$ cat config.mk
export PLATFORM = ihp-sg13g2
export DESIGN_NAME = fetch_sequencer_flat
export DESIGN_NICKNAME = d
export VERILOG_FILES = /design/src/rtl/fetch_seq_pkg.sv /design/src/rtl/fetch_sequencer_if.sv /design/src/rtl/fetch_seq_perf.sv /design/src/rtl/fetch_sequencer.sv /design/src/flat_wrapper.sv
export SDC_FILE = /design/constraint.sdc
export NUM_CORES = 1
export LEC_CHECK = 0
export CAP_MARGIN = 25
export CORE_MARGIN = 24
export CORE_UTILIZATION = 63
export DETAILED_ROUTE_END_ITERATION = 7
export DONT_BUFFER_PORTS = 1
export GPL_ROUTABILITY_DRIVEN = 0
export GPL_TIMING_DRIVEN = 1
export HOLD_SLACK_MARGIN = 0.15
export PLACE_DENSITY = 0.9
export SETUP_SLACK_MARGIN = 0.02
export SLEW_MARGIN = 20
export SYNTH_ARGS = -nofsm -noshare
export SYNTH_HDL_FRONTEND = slang
export SYNTH_HIERARCHICAL = 1
export SYNTH_SLANG_ARGS = --single-unit
$ cat constraint.sdc
create_clock -name clk -period 1.7 [get_ports clk]
set_input_delay 0.085 -clock clk [delete_from_list [all_inputs] [get_ports clk]]
set_output_delay 0.085 -clock clk [all_outputs]
set_load 0.03 [all_outputs]
$ cat src/rtl/fetch_seq_pkg.sv
// fetch_seq_pkg -- shared definitions for the fetch sequencer.
//   fetch_state_e : sequencer FSM states
//   PC_INC        : sequential fetch stride in bytes
//   ALIGN_MASK    : clears pc[1:0]; slice/cast to XLEN at the point of use
//   CNT_W         : width of the performance counters
package fetch_seq_pkg;

    typedef enum logic [1:0] {
        S_IDLE   = 2'd0,
        S_RUN    = 2'd1,
        S_DRAIN  = 2'd2,
        S_HALTED = 2'd3
    } fetch_state_e;

    localparam int unsigned PC_INC     = 4;
    localparam logic [63:0] ALIGN_MASK = ~64'h3;
    localparam int unsigned CNT_W      = 32;

endpackage

$ cat src/rtl/fetch_sequencer_if.sv
// fetch_sequencer_if -- control, memory and decoder-side signals of the
// fetch sequencer.
//   master : the sequencer (drives mem_addr, out_*, halted, counters)
//   slave  : the environment (drives run/halt/redirect, mem_rdata, out_ready)
interface fetch_sequencer_if
    import fetch_seq_pkg::*;
#(
    parameter int unsigned XLEN = 32
);
    logic             run;
    logic             halt_req;
    logic             redirect_valid;
    logic [XLEN-1:0]  redirect_pc;
    logic [XLEN-1:0]  mem_addr;
    logic [XLEN-1:0]  mem_rdata;
    logic             out_valid;
    logic             out_ready;
    logic [XLEN-1:0]  out_instr;
    logic [XLEN-1:0]  out_pc;
    logic             halted;
    logic [CNT_W-1:0] fetch_count;
    logic [CNT_W-1:0] stall_count;

    modport master (
        input  run, halt_req, redirect_valid, redirect_pc, mem_rdata, out_ready,
        output mem_addr, out_valid, out_instr, out_pc, halted, fetch_count, stall_count
    );

    modport slave (
        output run, halt_req, redirect_valid, redirect_pc, mem_rdata, out_ready,
        input  mem_addr, out_valid, out_instr, out_pc, halted, fetch_count, stall_count
    );
endinterface

$ cat src/rtl/fetch_seq_perf.sv
// fetch_seq_perf -- wrapping performance counters for the fetch sequencer.
//   clk, rst_n  : clock, async active-low reset
//   fire        : instruction handed to the decoder this cycle
//   stall       : valid instruction held by the decoder this cycle
//   fetch_count : number of fire cycles (wraps)
//   stall_count : number of stall cycles (wraps)
// The module body is only elaborated when FETCH_SEQ_PERF_EN is defined, so
// the default build carries no dangling counter module.
`ifdef FETCH_SEQ_PERF_EN
module fetch_seq_perf
    import fetch_seq_pkg::*;
(
    input  logic             clk,
    input  logic             rst_n,
    input  logic             fire,
    input  logic             stall,
    output logic [CNT_W-1:0] fetch_count,
    output logic [CNT_W-1:0] stall_count
);
    always_ff @(posedge clk or negedge rst_n) begin
        if (!rst_n) begin
            fetch_count <= '0;
            stall_count <= '0;
        end else begin
            fetch_count <= fetch_count + {{(CNT_W-1){1'b0}}, fire};
            stall_count <= stall_count + {{(CNT_W-1){1'b0}}, stall};
        end
    end
endmodule
`endif

$ cat src/rtl/fetch_sequencer.sv
// fetch_sequencer -- instruction fetch sequencer in front of a synchronous
// instruction memory (read data arrives the cycle after mem_addr).
//   clk, rst_n : clock, async active-low reset
//   bus        : fetch_sequencer_if.master
//     run / halt_req         start-resume / stop-and-drain requests
//     redirect_valid/_pc     branch redirect, wins over stall and halt
//     mem_addr / mem_rdata   memory address out, instruction word in
//     out_valid/ready/instr/pc  decoder handshake (out_instr = mem_rdata)
//     halted                 high in IDLE and HALTED
//     fetch_count/stall_count  performance counters
// Optional: define FETCH_SEQ_PERF_EN to build the counters; otherwise both
// counter outputs are tied to zero.
module fetch_sequencer
    import fetch_seq_pkg::*;
#(
    parameter int unsigned     XLEN     = 32,
    parameter logic [XLEN-1:0] RESET_PC = '0
) (
    input  logic              clk,
    input  logic              rst_n,
    fetch_sequencer_if.master bus
);
    localparam logic [XLEN-1:0] PC_MASK = XLEN'(ALIGN_MASK);
    localparam logic [XLEN-1:0] PC_STEP = XLEN'(PC_INC);

    fetch_state_e    state, state_nxt;
    logic [XLEN-1:0] pc, pc_nxt;
    logic [XLEN-1:0] inflight_pc, inflight_pc_nxt;
    logic            inflight_v, inflight_v_nxt;
    logic            stall;
    logic            issue;

    assign stall = inflight_v & ~bus.out_ready;

    always_ff @(posedge clk or negedge rst_n) begin
        if (!rst_n) begin
            state       <= S_IDLE;
            pc          <= RESET_PC & PC_MASK;
            inflight_v  <= 1'b0;
            inflight_pc <= '0;
        end else begin
            state       <= state_nxt;
            pc          <= pc_nxt;
            inflight_v  <= inflight_v_nxt;
            inflight_pc <= inflight_pc_nxt;
        end
    end

    always_comb begin
        state_nxt       = state;
        pc_nxt          = pc;
        inflight_v_nxt  = inflight_v;
        inflight_pc_nxt = inflight_pc;
        issue           = 1'b0;
        unique case (state)
            S_RUN: begin
                if (bus.redirect_valid) begin
                    pc_nxt         = bus.redirect_pc & PC_MASK;
                    inflight_v_nxt = 1'b0;
                end else if (stall) begin
                    if (bus.halt_req) state_nxt = S_DRAIN;
                end else begin
                    // A halt without stall still lets this cycle's fetch land,
                    // so the decoder sees one last instruction in HALTED.
                    issue = 1'b1;
                    if (bus.halt_req) state_nxt = S_HALTED;
                end
            end
            S_DRAIN: begin
                if (bus.redirect_valid) begin
                    pc_nxt         = bus.redirect_pc & PC_MASK;
                    inflight_v_nxt = 1'b0;
                    state_nxt      = S_RUN;
                end else if (!stall) begin
                    inflight_v_nxt = 1'b0;
                    state_nxt      = S_HALTED;
                end
            end
            S_IDLE, S_HALTED: begin
                if (!stall) inflight_v_nxt = 1'b0;
                if (!bus.halt_req && bus.run) state_nxt = S_RUN;
            end
        endcase
        if (issue) begin
            inflight_v_nxt  = 1'b1;
            inflight_pc_nxt = pc;
            pc_nxt          = pc + PC_STEP;
        end
    end

    // While a word is held (stall, or draining) the memory re-reads its
    // address so out_instr stays stable on the following cycle.
    assign bus.mem_addr  = (state == S_DRAIN || stall) ? inflight_pc : pc;
    assign bus.out_valid = inflight_v;
    assign bus.out_pc    = inflight_pc;
    assign bus.out_instr = bus.mem_rdata;
    assign bus.halted    = (state == S_IDLE) || (state == S_HALTED);

`ifdef FETCH_SEQ_PERF_EN
    fetch_seq_perf u_perf (
        .clk         (clk),
        .rst_n       (rst_n),
        .fire        (inflight_v & bus.out_ready),
        .stall       (stall),
        .fetch_count (bus.fetch_count),
        .stall_count (bus.stall_count)
    );
`else
    assign bus.fetch_count = '0;
    assign bus.stall_count = '0;
`endif

endmodule

$ cat src/flat_wrapper.sv
// flat-port wrapper written by rule: the top's interface ports become plain ports
module fetch_sequencer_flat import fetch_seq_pkg::*;
#(
    parameter int unsigned     XLEN     = 32,
    parameter logic [XLEN-1:0] RESET_PC = '0
)
  (clk, rst_n, bus_run, bus_halt_req, bus_redirect_valid, bus_redirect_pc, bus_mem_rdata, bus_out_ready, bus_mem_addr, bus_out_valid, bus_out_instr, bus_out_pc, bus_halted, bus_fetch_count, bus_stall_count);
  fetch_sequencer_if #(.XLEN(XLEN)) bus_i ();
  input  logic clk;
  input  logic rst_n;
  input wire logic [$bits(bus_i.run)-1:0] bus_run;
  input wire logic [$bits(bus_i.halt_req)-1:0] bus_halt_req;
  input wire logic [$bits(bus_i.redirect_valid)-1:0] bus_redirect_valid;
  input wire logic [$bits(bus_i.redirect_pc)-1:0] bus_redirect_pc;
  input wire logic [$bits(bus_i.mem_rdata)-1:0] bus_mem_rdata;
  input wire logic [$bits(bus_i.out_ready)-1:0] bus_out_ready;
  output wire logic [$bits(bus_i.mem_addr)-1:0] bus_mem_addr;
  output wire logic [$bits(bus_i.out_valid)-1:0] bus_out_valid;
  output wire logic [$bits(bus_i.out_instr)-1:0] bus_out_instr;
  output wire logic [$bits(bus_i.out_pc)-1:0] bus_out_pc;
  output wire logic [$bits(bus_i.halted)-1:0] bus_halted;
  output wire logic [$bits(bus_i.fetch_count)-1:0] bus_fetch_count;
  output wire logic [$bits(bus_i.stall_count)-1:0] bus_stall_count;
  assign bus_i.run = bus_run;
  assign bus_i.halt_req = bus_halt_req;
  assign bus_i.redirect_valid = bus_redirect_valid;
  assign bus_i.redirect_pc = bus_redirect_pc;
  assign bus_i.mem_rdata = bus_mem_rdata;
  assign bus_i.out_ready = bus_out_ready;
  assign bus_mem_addr = bus_i.mem_addr;
  assign bus_out_valid = bus_i.out_valid;
  assign bus_out_instr = bus_i.out_instr;
  assign bus_out_pc = bus_i.out_pc;
  assign bus_halted = bus_i.halted;
  assign bus_fetch_count = bus_i.fetch_count;
  assign bus_stall_count = bus_i.stall_count;
  fetch_sequencer #(.XLEN(XLEN), .RESET_PC(RESET_PC)) u_core (.clk(clk), .rst_n(rst_n), .bus(bus_i));
endmodule
$ cat ihp-sg13g2_excerpts/config.mk
# Some lines of ihp-sg13g2/config.mk
# The design's config.mk overrides what is set with ?=.
export DONT_USE_CELLS += \
sg13g2_lgcp_1 \
sg13g2_sighold \
sg13g2_slgcp_1 \
sg13g2_dfrbp_2
export IO_PLACER_V ?= Metal2
export IO_PLACER_H ?= Metal3
export CORE_MARGIN ?= 17.5
export PLACE_DENSITY ?= 0.65
export MIN_ROUTING_LAYER    ?= Metal2
export MAX_ROUTING_LAYER    ?= Metal5
$ cat ihp-sg13g2_excerpts/tech.lef
# Some lines of ihp-sg13g2/lef/sg13g2_tech.lef
LAYER Metal2
  TYPE ROUTING ;
  DIRECTION VERTICAL ;
  PITCH 0.48 ;
  WIDTH 0.20 ;
END Metal2
LAYER Metal3
  TYPE ROUTING ;
  DIRECTION HORIZONTAL ;
  PITCH 0.42 ;
  WIDTH 0.20 ;
END Metal3
LAYER Metal4
  TYPE ROUTING ;
  DIRECTION VERTICAL ;
  PITCH 0.48 ;
  WIDTH 0.20 ;
END Metal4
LAYER Metal5
  TYPE ROUTING ;
  DIRECTION HORIZONTAL ;
  PITCH 0.42 ;
  WIDTH 0.20 ;
END Metal5
# Some lines of ihp-sg13g2/lef/sg13g2_stdcell.lef
SITE CoreSite
  CLASS CORE ;
  SIZE 0.48 BY 3.78 ;
END CoreSite
$ cat ihp-sg13g2_excerpts/setRC.tcl
# Some lines of ihp-sg13g2/setRC.tcl
# kohm/um and pF/um, for estimates until the routed wires are extracted.
set_layer_rc -layer Metal2 -resistance 2.53519E-03 -capacitance 1.69121E-04
set_layer_rc -layer Metal3 -resistance 1.54329E-03 -capacitance 1.82832E-04
set_layer_rc -layer Metal4 -resistance 6.31424E-04 -capacitance 1.66454E-04
set_layer_rc -layer Metal5 -resistance 6.84051E-04 -capacitance 8.57431E-05
set_wire_rc -signal -resistance 2.07259E-03 -capacitance 1.73072E-04
set_wire_rc -clock -resistance 2.48603E-03 -capacitance 1.44812E-04
$ cat ihp-sg13g2_excerpts/cells.lib
/* Excerpt of the cell library that the flow read, with its values unchanged. It holds, for a
   selection of cell families, the type with the most instances after synthesis of run 1. Some cells
   of the worst setup path after layout of run 1 are included. Delay tables are given for some arcs
   of that path. Of an arc's conditions, only those that set its delay on the path are kept. Further
   tables are examples, with their first few index points only. Other cells, attributes and tables
   are omitted. */
/* ihp-sg13g2/lib/sg13g2_stdcell_typ_1p20V_25C.lib */
library (sg13g2_stdcell_typ_1p20V_25C) {
  delay_model : table_lookup;
  capacitive_load_unit (1,pf);
  leakage_power_unit : "1pW";
  time_unit : "1ns";
  voltage_unit : "1V";
  nom_temperature : 25;
  nom_voltage : 1.2;
  operating_conditions (sg13g2_stdcell_typ_1p20V_25C) {
    process : 1;
    temperature : 25;
    voltage : 1.2;
  }
  lu_table_template (TIMING_DELAY_7x7ds1) {
    variable_1 : input_net_transition;
    variable_2 : total_output_net_capacitance;
  }
  power_lut_template (passive_POWER_7x1ds1) {
    variable_1 : input_transition_time;
  }
  cell (sg13g2_a221oi_1) {
    area : 14.5152;
    pin (Y) {
      direction : "output";
      function : "!((A1*A2)+(B1*B2)+C1)";
      timing () {
        related_pin : "B1";
        timing_sense : negative_unate;
        timing_type : combinational;
        when : "(A1 * !A2 * B2 * !C1)";
        cell_rise (TIMING_DELAY_7x7ds1) {
          index_1 ("0.0186, 0.0966, 0.174, 0.3294, 0.6408, 1.263, 2.5074");
          index_2 ("0.001, 0.0234, 0.039, 0.0648, 0.108, 0.18, 0.3");
          values ( \
            "0.0954356, 0.296232, 0.433787, 0.660945, 1.04095, 1.67418, 2.72955", \
            "0.122105, 0.32595, 0.464102, 0.691878, 1.0722, 1.70558, 2.76193", \
            "0.141586, 0.351917, 0.490416, 0.718543, 1.0994, 1.73289, 2.78956", \
            "0.169938, 0.40228, 0.54362, 0.772564, 1.15366, 1.78748, 2.84372", \
            "0.207464, 0.48954, 0.64349, 0.881386, 1.26593, 1.90095, 2.95675", \
            "0.254606, 0.618826, 0.801697, 1.06937, 1.4767, 2.12261, 3.17955", \
            "0.323366, 0.80188, 1.03714, 1.36095, 1.83484, 2.5348, 3.6255" \
          );
        }
      }
    }
    pin (A1) {
      direction : "input";
      capacitance : 0.00296655;
    }
    pin (A2) {
      direction : "input";
      capacitance : 0.00300247;
    }
    pin (B1) {
      direction : "input";
      capacitance : 0.00292453;
    }
    pin (B2) {
      direction : "input";
      capacitance : 0.00302059;
    }
    pin (C1) {
      direction : "input";
      capacitance : 0.0028559;
    }
  }
  cell (sg13g2_buf_1) {
    area : 7.2576;
    cell_leakage_power : 110.317;
    pin (X) {
      direction : "output";
      function : "A";
    }
    pin (A) {
      direction : "input";
      capacitance : 0.00226339;
    }
  }
  cell (sg13g2_dfrbpq_1) {
    area : 48.9888;
    cell_leakage_power : 510.516;
    pin (Q) {
      direction : "output";
      function : "IQ";
    }
    pin (CLK) {
      direction : "input";
      capacitance : 0.00276968;
      internal_power () {
        rise_power (passive_POWER_7x1ds1) {
          index_1 ("0.0186, 0.0966, 0.174");
          values ( \
            "0.0110468, 0.0106605, 0.0106869" \
          );
        }
      }
    }
    pin (D) {
      direction : "input";
      capacitance : 0.00141962;
    }
    pin (RESET_B) {
      direction : "input";
      capacitance : 0.00508666;
    }
    ff (IQ,IQN) {
      clear : "RESET_B'";
      clocked_on : "CLK";
      next_state : "D";
    }
  }
  cell (sg13g2_mux2_1) {
    area : 18.144;
    pin (X) {
      direction : "output";
      function : "(!S*A0)+(S*A1)";
      timing () {
        related_pin : "S";
        timing_sense : negative_unate;
        timing_type : combinational;
        when : "(A0 * !A1)";
        cell_fall (TIMING_DELAY_7x7ds1) {
          index_1 ("0.0186, 0.0966, 0.174, 0.3294, 0.6408, 1.263, 2.5074");
          index_2 ("0.001, 0.0234, 0.039, 0.0648, 0.108, 0.18, 0.3");
          values ( \
            "0.138607, 0.204684, 0.240811, 0.299048, 0.395457, 0.555442, 0.821987", \
            "0.171992, 0.237997, 0.274246, 0.332492, 0.428918, 0.58914, 0.855724", \
            "0.193266, 0.259153, 0.295551, 0.353757, 0.450214, 0.610351, 0.876965", \
            "0.223782, 0.289763, 0.326061, 0.384371, 0.480781, 0.640974, 0.90745", \
            "0.268417, 0.334422, 0.370815, 0.429111, 0.525507, 0.685743, 0.952196", \
            "0.330238, 0.396961, 0.433315, 0.491585, 0.588106, 0.748273, 1.01484", \
            "0.412935, 0.481315, 0.517845, 0.576458, 0.672935, 0.833431, 1.0999" \
          );
        }
      }
    }
    pin (A0) {
      direction : "input";
      capacitance : 0.00278055;
    }
    pin (A1) {
      direction : "input";
      capacitance : 0.00288461;
    }
    pin (S) {
      direction : "input";
      capacitance : 0.00505031;
    }
  }
  cell (sg13g2_nor3_1) {
    area : 9.072;
    pin (Y) {
      direction : "output";
      function : "!(A+B+C)";
      timing () {
        related_pin : "A";
        timing_sense : negative_unate;
        timing_type : combinational;
        cell_rise (TIMING_DELAY_7x7ds1) {
          index_1 ("0.0186, 0.0966, 0.174, 0.3294, 0.6408, 1.263, 2.5074");
          index_2 ("0.001, 0.0234, 0.039, 0.0648, 0.108, 0.18, 0.3");
          values ( \
            "0.0767666, 0.275602, 0.412142, 0.637529, 1.01487, 1.64369, 2.69153", \
            "0.10234, 0.302984, 0.439952, 0.666129, 1.04405, 1.67329, 2.72087", \
            "0.117871, 0.324683, 0.461865, 0.68812, 1.06613, 1.6956, 2.74491", \
            "0.138629, 0.36402, 0.503558, 0.730314, 1.10864, 1.73853, 2.78774", \
            "0.162883, 0.429912, 0.579687, 0.813857, 1.19485, 1.82446, 2.87327", \
            "0.189889, 0.530382, 0.701577, 0.958264, 1.3575, 1.99605, 3.04455", \
            "0.23146, 0.67351, 0.885641, 1.18532, 1.63072, 2.31122, 3.38852" \
          );
        }
      }
    }
    pin (A) {
      direction : "input";
      capacitance : 0.00301098;
    }
    pin (B) {
      direction : "input";
      capacitance : 0.00302226;
    }
    pin (C) {
      direction : "input";
      capacitance : 0.00289876;
    }
  }
  cell (sg13g2_o21ai_1) {
    area : 9.072;
    cell_leakage_power : 126.64;
    pin (Y) {
      direction : "output";
      function : "!((A1+A2)*B1)";
    }
    pin (A1) {
      direction : "input";
      capacitance : 0.00337155;
    }
    pin (A2) {
      direction : "input";
      capacitance : 0.0033406;
    }
    pin (B1) {
      direction : "input";
      capacitance : 0.00320963;
    }
  }
}
=== After elaboration in Yosys (flattened, before gate mapping) ===
Index checks and enable logic that the tools add are counted.

* $add $sub $neg: 1
* Shift-type cells: 0
* Multiply operators: 0
* $lt $le $gt $ge: 0
* Equal/unequal tests: 8
* Muxes and demuxes: 20
* Divide/modulo/power cells: 0
* Bitwise logic cells: 2
* Reductions and logical operators: 11

{| class="wikitable"
|+ Operator list
! cell !! number
|-
| 32-bit two-way mux || 4
|-
| 32-bit by 3-bit adder with 32-bit output (second input constant) || 1
|-
| 2-bit two-way mux || 7
|-
| 1-bit two-way mux || 7
|-
| 2-bit case mux with 3 select lines || 1
|-
| 2-bit == test (second input constant) || 2
|-
| 2-bit inequality test (second input constant) || 2
|-
| 4-bit AND reduction || 1
|-
| 2-bit nonzero test || 2
|-
| 2-bit OR reduction || 2
|-
| 3-bit by 2-bit inequality test with 1-bit output (second input constant) || 1
|-
| 3-bit inequality test (second input constant) || 1
|-
| 1-bit case mux with 3 select lines || 1
|-
| 2-bit by 1-bit == test with 1-bit output (second input constant) || 1
|-
| 2-bit zero test || 1
|-
| 1-bit logical OR || 2
|-
| 2-bit by 1-bit inequality test with 1-bit output (second input constant) || 1
|-
| 2-bit AND reduction || 1
|-
| 1-bit bitwise AND || 1
|-
| 1-bit logical AND || 1
|-
| 1-bit zero test || 1
|-
| 1-bit inverter || 1
|}

* Memory bits (read-only): 0
* Bits in latches: 0
* Input bits: 70
* Memories kept: 0
* Logic and storage cells: 46
* Register bits after elaboration: 67
* Memory bits (writable): 0

=== Logic depth before layout (Yosys ltp) ===
Gate-level depths: netlist of run 1.

* Depth after elaboration: 7
* Gate-level depth with buffers: 8

=== Least setup slack after synthesis of run 1 ===
Ideal clock, no wire load.

* Path type: register to register
* Start: register u_core.state[1]
* End: register u_core.pc[25]
* Period minus slack after synthesis: 1.270 ns
* Buffers on the path: 2
* Stages on the path, launching flop included: 7
* Data arrival time: 1.144 ns
* Slack: 0.430 ns
* Data required time: 1.574 ns
* Library setup time: 0.126 ns
* Cell sequence: dfrbpq_1 > buf_1 > xnor2_1 > nor2_1 > buf_1 > a22oi_1 > nand3_1

* Longest elaborated chain between the ends: 4

{| class="wikitable"
|+ RTL lines
! item !! line !! RTL
|-
| start, declared || fetch_sequencer.sv:26 || <nowiki>fetch_state_e state, state_nxt;</nowiki>
|-
| start signal, assigned || fetch_sequencer.sv:42 || <nowiki>state <= state_nxt;</nowiki>
|-
| 2-bit by 1-bit == test with 1-bit output or 2-bit == test (tied branches) || fetch_sequencer.sv:55 || <nowiki>unique case (state)</nowiki>
|-
| 1-bit two-way mux or 2-bit OR reduction (tied branches) || - ||
|-
| 2-bit nonzero test (no source line) || - ||
|-
| 2-bit AND reduction (no source line) || - ||
|-
| end signal, assigned || fetch_sequencer.sv:38 || <nowiki>pc <= RESET_PC & PC_MASK;</nowiki>
|-
| end signal, assigned || fetch_sequencer.sv:43 || <nowiki>pc <= pc_nxt;</nowiki>
|-
| end, declared || fetch_sequencer.sv:27 || <nowiki>logic [XLEN-1:0] pc, pc_nxt;</nowiki>
|}

Several ways; a longest one is shown, not always the timed one.
A chain may end at the register's enable or synchronous reset.

=== Worst setup path after layout of run 1 ===
* Start: register u_core.pc[4]
* End: register u_core.pc[29]

* Longest elaborated chain between the ends: 2

{| class="wikitable"
|+ RTL lines
! item !! line !! RTL
|-
| 32-bit by 3-bit adder with 32-bit output || fetch_sequencer.sv:87 || <nowiki>pc_nxt = pc + PC_STEP;</nowiki>
|-
| 32-bit two-way mux || fetch_sequencer.sv:84 || <nowiki>if (issue) begin</nowiki>
|}

Every way passes these cells.

=== Use of the excerpt's cells after synthesis of run 1 ===
{| class="wikitable"
|+ Cells by type
! cell type !! number !! total area (um^2)
|-
| buf_1 || 118 || 856.4
|-
| dfrbpq_1 || 63 || 3086.3
|-
| o21ai_1 || 55 || 499.0
|-
| mux2_1 || 34 || 616.9
|-
| nor3_1 || 16 || 145.2
|-
| a221oi_1 || 9 || 130.6
|-
| types not in the excerpt (24) || 197 || 1813.9
|-
| all cells || 492 || 7148.3
|}

=== Cell delays on the worst setup path of the routed design of run 1 ===
Extracted parasitics: loads include the wires, and delays are computed at the effective capacitance, not at the whole load.

* Path type: register to register
* Clock arrival at the launching flip-flop: 0.3311 ns

{| class="wikitable"
|+ Arc by arc
! cell type !! pins !! transitions !! input wire delay (ns) !! input transition (ns) !! load (pF) !! cell delay (ns)
|-
| dfrbpq_1 || CLK->Q || rise->rise || 0.0000 || 0.0320 || 0.0291 || 0.2437
|-
| nand3_1 || C->Y || rise->fall || 0.0003 || 0.1237 || 0.0228 || 0.2289
|-
| or4_1 || A->X || fall->fall || 0.0003 || 0.2076 || 0.0397 || 0.3685
|-
| nor3_1 || A->Y || fall->rise || 0.0005 || 0.1500 || 0.0136 || 0.2278
|-
| mux2_1 || S->X || rise->fall || 0.0001 || 0.2155 || 0.0041 || 0.2106
|-
| a221oi_1 || B1->Y || fall->rise || 0.0000 || 0.0386 || 0.0023 || 0.1144
|}

* Data arrival time: 1.7261 ns
* Data required time: 1.8896 ns
* Slack: 0.1636 ns

==> results of run 1 <==
==> Yosys cell counts <==
cell,number,area share (%)
nor2_1,13,1.3
nand3b_1,2,0.36
nand2_1,46,4.7
mux2_1,34,8.6
and4_1,4,0.81
o21ai_1,55,7.0
tielo,1,0.10
nor4_1,6,0.91
nand3_1,18,2.3
nor3_2,1,0.23
a21o_1,3,0.53
buf_2,4,0.51
nor2b_1,2,0.25
a21oi_1,18,2.3
or4_1,1,0.20
buf_1,118,12
xnor2_1,7,1.4
a22oi_1,12,1.8
nor4_2,3,0.91
buf_4,1,0.20
and3_1,6,1.1
nand2b_1,10,1.3
nor3_1,16,2.0
a221oi_1,9,1.8
buf_8,1,0.33
nand4_1,7,1.1
or2_1,3,0.38
inv_1,22,1.7
and2_1,6,0.76
dfrbpq_1,63,43
==> metrics by stage <==
stage	utilization (%)	cells	instance area (um^2)	hold WS, ns	setup slack, ns
floorplan	-	559	7640	0.166	0.430
global placement	64.5	473	6990	0.170	0.266
detailed placement	64.5	473	6990	0.170	0.214
CTS	73.7	528	7980	-0.115	0.0995
global route	74.3	530	8050	0.170	0.0602
finish	74.3	530	8050	0.170	0.164
==> registers in the layout, indices dropped and copies added, names as in the netlist <==
signal and count:
u_core/bus.out_pc 30, u_core/bus.out_valid 1, u_core/state 2, u_core/pc 30
==> path summary, 6_finish.rpt <==
kind / from / endpoint / slack (ns) / cells after the start
max: u_core/pc[4] / u_core/pc[29] / 0.16 / 5
min: bus_mem_rdata[26] / bus_out_instr[26] / 0.17 / 0
max reg2reg: u_core/pc[4] / u_core/pc[29] / 0.16 / 5
min reg2reg: u_core/pc[23] / u_core/pc[23] / 0.35 / 2
max in group asynchronous: rst_n / u_core/bus.out_pc[7] / 1.21 / 2
min in group asynchronous: rst_n / u_core/bus.out_pc[15] / 0.44 / 2
==> kinds of logic (layout without fill, tap and decap cells) <==
family | Yosys count | in the layout
AND/OR/NAND/NOR | 144 | 144
buffers and inverters | 146 | 117
other | 1 | 68
XOR/XNOR | 7 | 7
flip-flops | 63 | 63
AO/OA/AOI/OAI | 97 | 97
multiplexers | 34 | 34
==> layer usage <==
metal   share of wire (%)  GRT usage, %
Metal2                 47          23.6
Metal5                  0             0
Metal3                 47          16.0
Metal4                5.2         0.554
==> power breakdown <==
part	total [uW]	internal, uW	switching [uW]
Clock	1120	709	408
Combinational	1740	593	1150
Sequential	3580	2830	749
Total	6430	4130	2310
==> area by class of cell <==
type / count / area, um^2
clock buffers: 17 / 392
inverters: 22 / 120
flip-flops and latches: 63 / 3090
repair buffers: 77 / 943
tie cells: 68 / 494
fillers: 442 / 2780
multi-input cells: 282 / 3000
clock inverters: 1 / 5.44
==> critical path, cell delays in order (launching register included) <==
cell	delay [ns]
dfrbpq_1	0.24
nand3_1	0.23
or4_1	0.37
nor3_1	0.23
mux2_1	0.21
a221oi_1	0.11
==> repair_timing <==
| item | 4_1_cts | 5_1_grt |
|---|---|---|
| hold endpoints to repair | 96 | 63 |
| hold buffers | 36 | 2 |
| setup buffers | 1 | 0 |
| pin swaps | 0 | 3 |
| setup endpoints to repair | 5 | 11 |
| resized for setup | 0 | 3 |
==> flow_summary.json, run 1 <==
{
  "avgSynthCellArea_um2": 14.5,
  "report.final.setup_viol": 0,
  "hold_viol_final": 0,
  "grt-ovfl-total": 0,
  "vias_per_cell": 6.60,
  "grt_pass1_vias": 3539,
  "synth_compound_area_share_pct": 13.4,
  "cts.htree.levels": 4,
  "start_kind": "register",
  "ios": 232,
  "num-nets-final": 601,
  "peakVddDrop_mv": 9.84,
  "fin_tns_setup_ns": 0,
  "drc_errors": 0,
  "initial_utilization_pct": 66.0,
  "metal3WireLength_mm": 8.25,
  "status": "complete, but fails checks",
  "yosysSeqAreaShare_pct": 43.2,
  "wire_per_inst_um": 32.8,
  "wl_metal2_mm": 8.26,
  "dieArea_mm2": 0.0239,
  "vias": 3496,
  "metal4_length_um": 897,
  "clockBufferDepth": 2,
  "well_tap_count": 0,
  "drt_wl_total_mm": 17.4,
  "synthXorXnorAreaFrac_pct": 1.42,
  "grt_setup_unrepaired": "no",
  "synth-simple-area-share_pct": 18.5,
  "dp_hpwl_mm": 13.2,
  "first_iter_violations": 335,
  "cts_buffers": 17,
  "max_cap_viol_count": 0,
  "fin_skew_ns": 0.00300,
  "dieWidth_um": 155,
  "synth_seq_cells": 63,
  "critical_path_required_ns": 1.89,
  "synth.area.mux_share_pct": 8.63,
  "syn_area_mm2": 0.00715,
  "cp_max_fo": 7,
  "min_path_type": "in2out",
  "grt_use_total_pct": 9.82,
  "final_layout_size_suffix_gt1_share_pct": 5.28,
  "tightest_slew_ns": 0.379,
  "drv_fanout": 2,
  "violations": "max-fanout violations",
  "portBuffers": 0,
  "grt_pass1_wl_mm": 25.9,
  "cts_tree": "done",
  "cts_root_buffer": "buf_4",
  "power_uw": 6430,
  "n_antenna_cell": 0,
  "setup.worst_path.end_class": "register",
  "drt-pass1-iter-count": 4,
  "cts_sinks": 63,
  "ant_nets": 0,
  "yosysUniqueCellTypes": 30,
  "arrival_ns": 1.73,
  "clk_pin_slew_ns": 0.03,
  "slew_viol_final": 0,
  "fin_crit_ns": 1.54,
  "antenna_found_initial": 0,
  "die_h_um": 155,
  "grt_max_degree": 64,
  "synth_comb_area_leader": "simple AND/OR/NAND/NOR gates",
  "synth_warnings": 4,
  "syn_inst": 492,
  "critPathKind": "reg2reg",
  "slew_headroom_pct": 84.9,
  "post-route-period-util_pct": 90.4,
  "clk_latency_ns": 0.33,
  "layout_common_cells": "tielo, dfrbpq_1, o21ai_1",
  "powerDensity_mw_per_mm2": 800,
  "syn_to_final_growth_pct": 12.5,
  "maxClockFrequency_mhz": 651,
  "p_leak_uw": 0.235,
  "row_count": 27,
  "fp.coreArea_mm2": 0.0108,
  "final_common_cell": "tielo"
}
Note: power is estimated with default switching activity, not from simulation.
==> inputs of run 2 (changes only) <==
CORE_UTILIZATION = 65   (was 63)
CTS_BUF_LIST = sg13g2_buf_4   (was not set)
PLACE_DENSITY = 0.92   (was 0.9)
RECOVER_POWER = 50   (was not set)
==> flow_summary.json, run 2 (synthesized netlist as in run 1, its figures left out) <==
{
  "status": "complete, but fails checks",
  "violations": "max-fanout violations",
  "num-nets-final": 607,
  "cts.htree.levels": 4,
  "final_common_cell": "tielo",
  "vias_per_cell": 6.72,
  "drt-pass1-iter-count": 5,
  "drt_wl_total_mm": 17.9,
  "slowest_delay_ns": 0.33,
  "cts_sinks": 63,
  "antenna_found_initial": 0,
  "layout_common_cells": "tielo, dfrbpq_1, o21ai_1",
  "grt-ovfl-total": 0,
  "die_h_um": 153,
  "setup.worst_path.end_class": "register",
  "clk_pin_slew_ns": 0.04,
  "grt_pass1_wl_mm": 26.4,
  "timing.hold.ws_ns": 0.170,
  "portBuffers": 0,
  "grt_setup_unrepaired": "no",
  "cp_max_fo": 7,
  "start_kind": "register",
  "peakVddDrop_mv": 9.30,
  "wire_per_inst_um": 33.4,
  "arrival_ns": 1.70,
  "post-route-period-util_pct": 91.9,
  "cts_tree": "done",
  "dieWidth_um": 153,
  "whs_path_depth": 0,
  "fin_crit_ns": 1.56,
  "dp_hpwl_mm": 13.1,
  "syn_to_final_growth_pct": 10.9,
  "drc_errors": 0,
  "grt_pass1_vias": 3519,
  "critPathKind": "reg2reg",
  "critical_path_buf_inv_count": 1,
  "tightest_slew_ns": 0.882,
  "powerDensity_mw_per_mm2": 764,
  "vias": 3602,
  "cts_buffers": 17,
  "row_count": 27,
  "first_iter_violations": 424,
  "crit_chain": "nand4_1, or4_1, buf_1, nor4_2, xnor2_1, a221oi_1",
  "n_antenna_cell": 0,
  "fin_tns_setup_ns": 0,
  "clockBufferDepth": 2,
  "nFillCells": 425,
  "cp_top_family": "simple AND/OR/NAND/NOR gates",
  "fp.coreArea_mm2": 0.0107,
  "cts_root_buffer": "buf_4",
  "ant_nets": 0,
  "path_depth": 6,
  "drv_fanout": 2,
  "slew_viol_final": 0,
  "grt_max_degree": 64,
  "min_path_type": "in2out",
  "p_leak_uw": 0.230,
  "ios": 232,
  "initial_utilization_pct": 66.9,
  "cp_slowest_cell": "or4_1",
  "final_layout_size_suffix_gt1_share_pct": 5.78,
  "grt_use_total_pct": 10.2,
  "slew_headroom_pct": 64.8,
  "fin_skew_ns": 0.00519,
  "max_cap_viol_count": 0,
  "well_tap_count": 0,
  "maxClockFrequency_mhz": 640,
  "hold_viol_final": 0,
  "report.final.setup_viol": 0,
  "critical_path_required_ns": 1.84,
  "clk_latency_ns": 0.28,
  "r2r_cells": 6,
  "dieArea_mm2": 0.0234
}
run 2: changes by cell type in the layout (fill, tap and decap cells not counted), sizes merged:
cell and change:
buf +6
run 2: power by group:
group	internal, uW	switching (uW)
sequential	2830	769
clock	364	335
combinational	594	1160
total	3780	2270
run 2: worst register-to-register path: stages (launching register included):
cell,delay [ns]
dfrbpq_1,0.27
nand4_1,0.20
or4_1,0.33
buf_1,0.17
nor4_2,0.20
xnor2_1,0.11
a221oi_1,0.14
run 2: per-stage QoR:
step | util [%] | instances | setup WS, ns | total power, uW | cell area (um^2)
5_1_grt | 74.2 | 536 | 0.0294 | 6380 | 7930
3_5_place_dp | 65.6 | 474 | 0.177 | 5230 | 7000
4_1_cts | 73.5 | 529 | 0.106 | 6000 | 7850
3_3_place_gp | 65.6 | 474 | 0.263 | 5150 | 7000
6_report | 74.2 | 536 | 0.138 | 6050 | 7930
2_1_floorplan | - | 559 | 0.430 | 4860 | 7640
run 2: final cells by class:
cell class	instances	area [um^2]	area share, %
inverters	22	120	1.51
tie cells	68	494	6.23
multi-input cells	282	3020	38.0
repair buffers	83	958	12.1
clock buffers	17	247	3.11
flip-flops and latches	63	3090	39.0
clock inverters	1	5.44	0.0687
run 2: worst paths after layout:
check / from / end / slack, ns
worst max-delay path: u_core/pc[14] / u_core/pc[22] / 0.14
worst min-delay path: bus_mem_rdata[10] / bus_out_instr[10] / 0.17
worst max register to register: u_core/pc[14] / u_core/pc[22] / 0.14
max in group asynchronous: rst_n / u_core/bus.out_pc[28] / 0.52
worst min register to register: u_core/pc[13] / u_core/pc[13] / 0.35
min in group asynchronous: rst_n / u_core/bus.out_pc[27] / 1.12
run 2: layer usage:
layer,vias up,wire length [um],GRT usage (%)
Metal3,245,8400,16.2
Metal2,1675,8140,24.4
Metal5,-,48,0
Metal1,1674,-,-
Metal4,8,1310,1.14
run 2: timing repair:
item	in CTS	in global routing
endpoints found under the hold margin	96	63
gates resized for setup	0	3
endpoints found under the setup margin	3	7
pin swaps	0	3
hold buffers	36	2
setup buffers	1	5
==> inputs of run 3 (changes only) <==
ABC_AREA = 1   (was not set)
CORE_ASPECT_RATIO = 1.4   (was not set)
CORE_UTILIZATION = 64   (was 65)
CTS_CLUSTER_DIAMETER = 120   (was not set)
PLACE_DENSITY = 0.91   (was 0.92)
==> flow_summary.json, run 3 <==
{
  "clk_pin_slew_ns": 0.04,
  "cp_slowest_cell": "nand4_1",
  "p_leak_uw": 0.203,
  "synth_warnings": 4,
  "max_cap_viol_count": 0,
  "final_layout_size_suffix_gt1_share_pct": 8.43,
  "powerDensity_mw_per_mm2": 933,
  "wire_per_inst_um": 28.4,
  "portBuffers": 0,
  "synthXorXnorAreaFrac_pct": 0.208,
  "status": "complete, but fails checks",
  "clkPwrFrac_pct": 10.2,
  "vias_per_cell": 6.14,
  "drv_fanout": 1,
  "fin_tns_setup_ns": -4.96,
  "hold_viol_final": 0,
  "drc_errors": 0,
  "peakVddDrop_mv": 9.41,
  "violations": "max-fanout violations, negative setup slack",
  "p_comb_share_pct": 41.7,
  "power_uw": 7750,
  "cp_max_fo": 5,
  "dp_hpwl_mm": 12.8,
  "well_tap_count": 0,
  "swShare_pct": 43.8,
  "synth_compound_area_share_pct": 16.7,
  "cts_root_buffer": "buf_4",
  "clk_latency_ns": 0.29,
  "ys.flop_type": "dfrbpq_1",
  "synth_seq_cells": 63,
  "layout_common_cells": "buf_1, o21ai_1, tielo",
  "setup.worst_path.end_class": "register",
  "dieWidth_um": 136,
  "clockBufferDepth": 2,
  "tightest_slew_ns": 0.400,
  "slew_viol_final": 0,
  "yosysUniqueCellTypes": 21,
  "start_kind": "register",
  "grt_pass1_vias": 3623,
  "maxClockFrequency_mhz": 442,
  "fp.coreArea_mm2": 0.0106,
  "dieArea_mm2": 0.0234,
  "ant_nets": 0,
  "cts.htree.levels": 4,
  "cpMostUsedCell": "nor3_2",
  "synth_comb_area_leader": "simple AND/OR/NAND/NOR gates",
  "num-nets-final": 721,
  "synth_area_leaders": "dfrbpq_1, buf_1, o21ai_1, nand2_1, nor2_1",
  "first_iter_violations": 393,
  "ios": 232,
  "grt-ovfl-total": 0,
  "grt_max_degree": 64,
  "critical_path_buf_inv_count": 4,
  "drt-pass1-iter-count": 5,
  "die_h_um": 172,
  "fin_skew_ns": 0.00766,
  "crit_chain": "nand2_2, nor3_2, nand4_1, nor3_2, nand4_1, buf_2, nor3_2, nand4_1, nor3_2, nand4_1, nor3_2, buf_1, buf_1, inv_1, a21oi_1, a21o_1",
  "row_count": 32,
  "synth_top_cell_area_share_pct": 44.2,
  "drt_wl_total_mm": 18.9,
  "yosysMostFrequentCell": "buf_1",
  "syn_to_final_growth_pct": 19.1,
  "critical_path_required_ns": 1.87,
  "synth-simple-area-share_pct": 21.7,
  "synth.area.mux_share_pct": 0,
  "n_antenna_cell": 0,
  "finalWorstSetupSlack_ns": -0.564,
  "fin_crit_ns": 2.26,
  "initial_utilization_pct": 65.7,
  "syn_inst": 558,
  "critPathKind": "reg2reg",
  "syn_area_mm2": 0.00698,
  "p_int_uw": 4360,
  "cts_buffers": 17,
  "vias": 4080,
  "p_switching_uw": 3390,
  "timing.hold.ws_ns": 0.170,
  "p_seq_share_pct": 48.0,
  "yosysSeqAreaShare_pct": 44.2,
  "antenna_found_initial": 0,
  "report.final.setup_viol": 13,
  "avgSynthCellArea_um2": 12.5,
  "cts_sinks": 63,
  "yosysTopAreaCell": "dfrbpq_1",
  "grt_use_total_pct": 10.1,
  "final_cells": 664,
  "synthTopCellsByCount": "buf_1, o21ai_1, nand2_1",
  "min_path_type": "in2out",
  "post-route-period-util_pct": 133,
  "design_area_mm2": 0.00831,
  "cts_tree": "done",
  "placed_cells": 561,
  "arrival_ns": 2.44,
  "placedInstanceArea_mm2": 0.00702,
  "slew_headroom_pct": 84.1,
  "grt_pass1_wl_mm": 25.8,
  "slowest_delay_ns": 0.20,
  "final_common_cell": "buf_1",
  "cp_top_family": "simple AND/OR/NAND/NOR gates",
  "grt_setup_unrepaired": "yes"
}
[run 3: cell count changes after synthesis, moves of 7 or more]
cell and delta:
a21oi_1 +26, a221oi_1 -8, a22oi_1 -10, inv_1 +30, mux2_1 -34, nand2_1 +28, nand2b_1 -7, nand3_1 +12
nor2_1 +54, nor3_1 -15, o21ai_1 +20
[run 3: path summary, 6_finish.rpt]
| kind | cells after the start | slack (ns) | startpoint | endpoint |
|---|---|---|---|---|
| worst max-delay path | 16 | -0.56 | u_core/pc[3] | u_core/pc[26] |
| worst min-delay path | 0 | 0.17 | bus_mem_rdata[21] | bus_out_instr[21] |
| worst max register to register | 16 | -0.56 | u_core/pc[3] | u_core/pc[26] |
| worst min register to register | 1 | 0.32 | u_core/state[0] | u_core/state[0] |
| max in group asynchronous | 4 | 0.65 | rst_n | u_core/bus.out_pc[13] |
| min in group asynchronous | 2 | 0.46 | rst_n | u_core/pc[21] |
[run 3: cell families (layout without fill, tap and decap cells)]
family                    Yosys count  count (layout)
DFF                                63              63
and+or+nand+nor                   190             190
AOI/OAI and AO/OA                 126             126
xor gates and xnor gates            1               1
other                               1              68
buffers and inverters             177             216
[run 3: cell type report]
| class | count | area, um^2 |
|---|---|---|
| clock inverter | 15 | 81.6 |
| fill | 424 | 2310 |
| clock buffer | 17 | 247 |
| multi-input combinational | 317 | 2750 |
| timing repair buffer | 131 | 1360 |
| tie | 68 | 494 |
| inverter | 53 | 296 |
| sequential | 63 | 3090 |
[run 3: layer usage]
layer	vias up	GRT usage, %	wire (um)
Metal1	1883	-	-
Metal3	282	14.4	7650
Metal4	2	0.278	1610
Metal2	1913	27.4	9590
Metal5	-	0	20
[run 3: repair_timing]
item,in CTS,in global routing
endpoints found under the hold margin,97,0
endpoints found under the setup margin,19,46
hold buffers,39,0
gates resized for setup,11,13
setup buffers,18,11
pin swaps,8,4
[run 3: per-stage QoR]
step,utilization (%),setup WS [ns]
global placement,66.1,-0.240
detailed placement,66.1,-0.344
global route,78.2,-0.700
finish,78.2,-0.564
floorplan,-,-0.349
CTS,76.5,-0.303
[run 3: power by group through the flow]
stage | Clock (uW) | Sequential (uW) | Combinational (uW)
2_1_floorplan | 0 | 3590 | 2280
3_3_place_gp | 0 | 3700 | 2730
3_5_place_dp | 0 | 3730 | 2860
4_1_cts | 780 | 3720 | 3030
5_1_grt | 862 | 3780 | 3540
6_report | 794 | 3720 | 3240
